<file path="src/rtl/cordic_pkg.sv">
// Shared constants, helpers and FSM encoding for the iterative CORDIC divider.
package cordic_pkg;

    localparam int DEF_CORDIC_QUAN = 16;

    typedef enum logic [1:0] {
        IDLE = 2'd0,
        RUN  = 2'd1,
        DONE = 2'd2
    } state_e;

    function automatic int iters(input int quan);
        return quan + 1;
    endfunction

    function automatic longint sat_max(input int quan);
        return (longint'(2) << quan) - 1;
    endfunction

endpackage

</file>
<file path="src/rtl/lin_vec_step.sv">
// One linear-vectoring micro-rotation: drives yr toward zero, accumulating the quotient in zr.
module lin_vec_step
    import cordic_pkg::*;
#(
    parameter int W           = 34,
    parameter int CORDIC_QUAN = DEF_CORDIC_QUAN,
    parameter int KW          = 5
) (
    input  logic signed [W-1:0]  xr,
    input  logic signed [W-1:0]  yr,
    input  logic signed [W-1:0]  zr,
    input  logic        [KW-1:0] k,
    output logic signed [W-1:0]  yr_nxt,
    output logic signed [W-1:0]  zr_nxt
);

    logic signed [W-1:0] x_shift;
    logic signed [W-1:0] z_step;

    // NOTE: every output gets a value on every path through this block, so no latch is inferred.
    always_comb begin
        x_shift = xr >>> k;
        z_step  = W'(1) << (KW'(CORDIC_QUAN) - k);
        if (yr[W-1]) begin
            yr_nxt = yr + x_shift;
            zr_nxt = zr - z_step;
        end else begin
            yr_nxt = yr - x_shift;
            zr_nxt = zr + z_step;
        end
    end

endmodule

</file>
<file path="src/rtl/cordic_div_ctrl.sv">
// Iterative signed divider q = y / x in Q(CORDIC_QUAN): operand normalisation, range check,
// a time-shared micro-rotation step and valid/ready handshakes on both sides.
module cordic_div_ctrl
    import cordic_pkg::*;
#(
    parameter int DATA_WIDTH  = 32,
    parameter int CORDIC_QUAN = DEF_CORDIC_QUAN
) (
    input  logic                  clk,
    input  logic                  rst_n,
    input  logic                  in_valid,
    output logic                  in_ready,
    input  logic [DATA_WIDTH-1:0] x_in,
    input  logic [DATA_WIDTH-1:0] y_in,
    output logic                  out_valid,
    input  logic                  out_ready,
    output logic [DATA_WIDTH-1:0] q_out,
    output logic                  ovf_out
);

    localparam int W     = DATA_WIDTH + 2;
    localparam int MSB   = DATA_WIDTH - 1;
    localparam int ITERS = iters(CORDIC_QUAN);
    localparam int KW    = $clog2(ITERS + 1);

    localparam logic [KW-1:0]         K_LAST = KW'(CORDIC_QUAN);
    localparam logic [DATA_WIDTH-1:0] Q_POS  = DATA_WIDTH'(sat_max(CORDIC_QUAN));
    localparam logic [DATA_WIDTH-1:0] Q_NEG  = -Q_POS;

    localparam logic [1:0] ST_IDLE = IDLE;
    localparam logic [1:0] ST_RUN  = RUN;
    localparam logic [1:0] ST_DONE = DONE;

    logic [1:0]          state;
    logic signed [W-1:0] xr, yr, zr;
    logic signed [W-1:0] yr_nxt, zr_nxt;
    logic [KW-1:0]       k;
    logic                ovf, sgn;

    logic signed [W-1:0] x_ext, y_ext, x_norm, y_norm, y_abs;
    logic                x_zero, ovf_cap, sgn_cap;

    assign in_ready  = (state == ST_IDLE);
    assign out_valid = (state == ST_DONE);

    // A negative divisor flips both operands so xr is never negative and the quotient is unchanged.
    always_comb begin
        x_ext   = {{2{x_in[MSB]}}, x_in};
        y_ext   = {{2{y_in[MSB]}}, y_in};
        x_norm  = x_in[MSB] ? -x_ext : x_ext;
        y_norm  = x_in[MSB] ? -y_ext : y_ext;
        y_abs   = y_in[MSB] ? -y_ext : y_ext;
        x_zero  = (x_in == '0);
        ovf_cap = x_zero || (y_abs >= (x_norm <<< 1));
        sgn_cap = x_zero ? y_in[MSB] : (y_in[MSB] ^ x_in[MSB]);
    end

    lin_vec_step #(
        .W           (W),
        .CORDIC_QUAN (CORDIC_QUAN),
        .KW          (KW)
    ) u_step (
        .xr     (xr),
        .yr     (yr),
        .zr     (zr),
        .k      (k),
        .yr_nxt (yr_nxt),
        .zr_nxt (zr_nxt)
    );

    // NOTE: state registers use non-blocking assignments so every flop samples pre-edge values.
    always_ff @(posedge clk or negedge rst_n) begin
        if (!rst_n) begin
            state   <= ST_IDLE;
            xr      <= '0;
            yr      <= '0;
            zr      <= '0;
            k       <= '0;
            ovf     <= 1'b0;
            sgn     <= 1'b0;
            q_out   <= '0;
            ovf_out <= 1'b0;
        end else begin
            case (state)
                ST_IDLE: begin
                    if (in_valid) begin
                        xr    <= x_norm;
                        yr    <= y_norm;
                        zr    <= '0;
                        k     <= '0;
                        ovf   <= ovf_cap;
                        sgn   <= sgn_cap;
                        state <= ST_RUN;
                    end
                end
                ST_RUN: begin
                    yr <= yr_nxt;
                    zr <= zr_nxt;
                    k  <= k + KW'(1);
                    // The final iteration's zr is taken straight from the step output.
                    if (k == K_LAST) begin
                        state   <= ST_DONE;
                        ovf_out <= ovf;
                        q_out   <= ovf ? (sgn ? Q_NEG : Q_POS) : zr_nxt[DATA_WIDTH-1:0];
                    end
                end
                ST_DONE: begin
                    if (out_ready) state <= ST_IDLE;
                end
                default: state <= ST_IDLE;
            endcase
        end
    end

endmodule

</file>
<file path="config.mk">
export PLATFORM = asap7
export DESIGN_NAME = cordic_div_ctrl
export DESIGN_NICKNAME = d
export VERILOG_FILES = /design/src/rtl/cordic_pkg.sv /design/src/rtl/lin_vec_step.sv /design/src/rtl/cordic_div_ctrl.sv
export SDC_FILE = /design/constraint.sdc
export NUM_CORES = 1
export LEC_CHECK = 0
export BUFFER_PORTS_ARGS = -buffer_cell BUFx4_ASAP7_75t_R
export CAP_MARGIN = 20
export CORE_ASPECT_RATIO = 1.75
export CORE_MARGIN = 1
export CORE_UTILIZATION = 25
export CORNER = BC
export CTS_BUF_LIST = BUFx2_ASAP7_75t_R BUFx4_ASAP7_75t_R BUFx8_ASAP7_75t_R
export CTS_CLUSTER_DIAMETER = 10
export DETAILED_ROUTE_END_ITERATION = 12
export SYNTH_ARGS = -nofsm -noshare
export SYNTH_HDL_FRONTEND = slang
export SYNTH_SLANG_ARGS = --single-unit
</file>
<file path="constraint.sdc">
# times in ps, capacitances in fF
create_clock -name clk -period 580 [get_ports clk]
set_input_delay 87 -clock clk [delete_from_list [all_inputs] [get_ports clk]]
set_output_delay 87 -clock clk [all_outputs]
set_load 1 [all_outputs]
</file>
==> results summary <==
CTS built an H-tree with a depth of 4. Walking the worst path, the cells encountered are BUFx6f, NOR2x1, OA211x2, AO21x1, OR2x2, AOI221x1, AND4x1, NAND2x1, AO32x1, OR4x1, OR3x2, OR2x2, OR4x1, AND2x4, AND2x4, OR5x1, OA211x2. The worst setup slack for register-to-register paths is around 12 ps.

The total length of routed wires came out at between 8000 and 9000 um. The number of cells traversed by the worst register-to-register path came out at 17. The routed layout has roughly 23000 vias. The count of nets after finishing is between 2000 and 3000. For this run, the number of Yosys warnings is 1.

The number of core rows came out at 164. The diode insertion count for antenna repair is 0. The via count of the first global-routing pass is 20740.

Buffers inserted during clock tree synthesis total 17. The compound-gate portion of the synthesized area is 0.3378. For this configuration, the core starts out at a cell density of 0.2527. In this run the tightest slew margin relative to its limit is 0.2853. The number of different library cells used by synthesis comes to roughly 50.

After detailed routing, the M4 layer carries about 440 um of wire. The clock-pin transition on the worst setup and hold timing paths is between 15 and 20 ps. The die covers about 0.0013 sq mm. The number of search-and-repair iterations in the first detailed-routing pass is 4. The logic depth of the worst setup path including buffers came out at 17. The total of flip-flops plus latches after synthesis is 140. The final-report max-slew violation count came out at 0. Of all flip-flops after synthesis, the portion carrying an async set or reset was 1.000. Dividing the final minimum period by the clock period gives 0.9792. The die is between 40 and 50 um tall. The worst path arrival time came out at just over 600 ps. The achievable clock frequency came out at ~1800 MHz. The tool flagged a number of max-cap violations equal to 0.

The slew at the pin with the worst max-slew slack is around 230 ps. The I/O pin total came out at ~100. The count of final setup violators is 0. The core box area is roughly 0.0011 sq mm. The final count of hold timing violations is 0. After synthesis, the largest family of logic cells by area is compound AO/OA/AOI/OAI gates. The maximum root-to-sink buffer count is 2.

The combined buffer and inverter count along the critical path came out at 1. The critical path data required time came out at about 630 ps. The cell family contributing the most delay on the critical path is simple AND/OR/NAND/NOR gates. The first routing iteration left 534 violations.

After synthesis, the cell types taking the most area are DFFASRHQNx1_ASAP7_75t_R (19%), XNOR2x2_ASAP7_75t_R (9.0%), OA21x2_ASAP7_75t_R (7.0%), NAND2x1_ASAP7_75t_R (5.3%), AO21x1_ASAP7_75t_R (5.2%). Setup repair after global routing left no endpoint under its margin. In the routed design, unresolved DRC markers number 0. In this run the worst setup path begins at k[0]. In this run the critical register-to-register path is launched from k[0]. By instance count, the leading cell after synthesis is OA21x2_ASAP7_75t_R.

Of the synthesized area, sequential elements account for 0.1865. The xor and xnor area share after synthesis came out at 0.1219. The wire length per cell is between 2 and 3 um. The kind of capture point of the worst setup path is a register. The count of buffers added on input and output ports is about 100. The average footprint of a synthesized cell came out at between 0.1 and 0.15 sq um.

For this run, the leading register cell type out of synthesis is DFFASRHQNx1_ASAP7_75t_R. The most critical setup path has its endpoint at yr[28]. The slowest stage of the critical path belongs to the cell DFFASRHQNx1_ASAP7_75t_R.

The HPWL after detailed placement is ~7000 um. The total routed wire length on the M2 layer came out at between 2000 and 3000 um. The share of synthesized cell area in full adder, half adder and majority cells came out at 0.02224.

The fraction of final layout cells with drive strength greater than 1 is 0.4222. Synthesis handed over a netlist of approximately 2300 instances. The layout-stage area growth over the synthesis result is 11.13%. The pin count of the biggest net entering global routing came out at 75.

The later pin in the worst-skew pair is clocked with a latency of around 56 ps. In the final timing run, aggregate negative setup slack is 0 ps. The buffer cell driving the clock tree root is BUFx8_ASAP7_75t_R.

The total routing usage reported by global routing is 0.07954. The flow ran to the end, and the final reports show no timing, DRC or antenna violations. In this run the remaining antenna-violating nets after routing total 0. The worst hold-check path type is reg2reg. STA classifies the critical path startpoint as a register.

The routability-driven placement congestion ratio came out at between 0.6 and 0.7. The endpoint identified for the worst register-to-register timing path is yr[28]. The synthesized-area fraction occupied by and/or/nand/nor cells came out at 0.2636. The setup skew after layout came out at approximately 5.5 ps. The post-cts repair resize count came out at 0. The share of synthesized area in the top cell type comes to 0.1865. The first global-routing pass estimated approximately 13000 um of wire.

The minimum clock period after layout came out at 567.9 ps. In the synthesized netlist, the cells that appear most often are OA21x2_ASAP7_75t_R (196), NAND2x1_ASAP7_75t_R (172), AO21x1_ASAP7_75t_R (170), INVx1_ASAP7_75t_R (165), XNOR2x2_ASAP7_75t_R (159). The detail-routed via count per cell came out at 7.903. The critical path is of the reg2reg type.

In this run the worst path has a maximum fanout of 43. The count of clock tree sinks is 140. For this run, the slowest stage of the critical path takes about 50 ps. The die span in x came out at around 28 um. TritonCTS built the clock tree. The overall overflow remaining after global route came out at 0. The synthesized design spends more area on one cell type than any other, namely DFFASRHQNx1_ASAP7_75t_R. After detailed routing, the M3 layer carries approximately 5000 um of wire. The mapped netlist covers roughly 280 sq um.
metal layers:
metal / up-vias / track usage / share of wire
M7: - / 0.0004741 / 0.00093
M6: 4 / 0 / 0
M5: 4 / 0.02686 / 0.047
M4: 205 / 0.01118 / 0.051
M3: 1078 / 0.1976 / 0.59
M2: 13216 / 0.1429 / 0.31
M1: 8602 / - / -
worst min path at each step:
stage,start,to,slack (ps),depth (start not counted)
floorplan,q_out[25],q_out[25],38,1
global placement,q_out[8],q_out[8],40,1
detailed placement,q_out[12],q_out[12],40,1
CTS,q_out[12],q_out[12],40,1
global route,rst_n,q_out[7],39,1
finish,q_out[12],q_out[12],40,1
worst register-to-register path: cells and delay by family, from the launching register on:
family | cells | stage delay, ps
AO/OA/AOI/OAI | 5 | 145
buffers and inverters | 1 | 27
flip-flops | 1 | 49
AND/OR/NAND/NOR | 11 | 343
what timing repair did:
action	4_1_cts	5_1_grt
endpoints found under the hold margin	0	0
setup buffers	0	4
hold buffers	0	0
endpoints found under the setup margin	0	4
through the flow:
step	instances	utilization	setup slack (ps)	hold WS, ps	area, sq um
2_1_floorplan	2448	-	1.252	37.99	290.6
3_3_place_gp	2888	0.2739	16.54	39.62	308.5
3_5_place_dp	2888	0.2739	12.06	40.08	308.5
4_1_cts	2920	0.2804	7.196	40.33	315.8
5_1_grt	2924	0.2808	5.201	38.71	316.2
6_report	2924	0.2808	12.05	39.93	316.2
cell usage in the layout, fill, tap and decap left out, types with 19 or more instances in the layout:
cell type                count
AOI211x1_ASAP7_75t_R        19
NOR3x1_ASAP7_75t_R          29
OA21x2_ASAP7_75t_R         196
XNOR2x2_ASAP7_75t_R        159
BUFx4_ASAP7_75t_R          102
AO32x1_ASAP7_75t_R          29
AO22x1_ASAP7_75t_R          45
OA31x2_ASAP7_75t_R          27
BUFx3_ASAP7_75t_R           66
INVx1_ASAP7_75t_R          165
XOR2x2_ASAP7_75t_R          54
OR4x1_ASAP7_75t_R           44
AND3x1_ASAP7_75t_R          84
AO221x1_ASAP7_75t_R         28
DFFASRHQNx1_ASAP7_75t_R    140
MAJx2_ASAP7_75t_R           42
AOI21x1_ASAP7_75t_R         37
NAND2x1_ASAP7_75t_R        171
TIEHIx1_ASAP7_75t_R        140
AND2x2_ASAP7_75t_R         131
NOR2x1_ASAP7_75t_R          47
OR3x1_ASAP7_75t_R          121
AO21x1_ASAP7_75t_R         170
OA211x2_ASAP7_75t_R         90
OAI22x1_ASAP7_75t_R         31
OR2x2_ASAP7_75t_R           91
OAI21x1_ASAP7_75t_R         43
AND4x1_ASAP7_75t_R          39
kinds of logic after synthesis:
family | Yosys count
flip-flops | 140
buffers and inverters | 315
XOR/XNOR | 216
other | 1
adder cells (fa/ha/maj) | 46
AO/OA/AOI/OAI | 793
AND/OR/NAND/NOR | 798
sequential cells by signal, indices dropped and copies added (netlist names):
signal / cells
zr: 32
ovf_out: 1
k: 5
q_out: 32
ovf: 1
xr: 32
sgn: 1
yr: 34
state: 2
area by class of cell:
| class | instances | area [sq um] |
|---|---|---|
| fill | 5300 | 810.0 |
| multi-input combinational | 1853 | 212.2 |
| sequential | 140 | 53.07 |
| timing repair buffer | 182 | 18.23 |
| tap | 411 | 11.98 |
| inverter | 166 | 7.275 |
| tie | 140 | 6.124 |
| clock inverter | 15 | 4.359 |
| clock buffer | 17 | 2.974 |
Power is not shown: default switching activity piles up to over one toggle a cycle in this logic, so the estimate is an artifact.
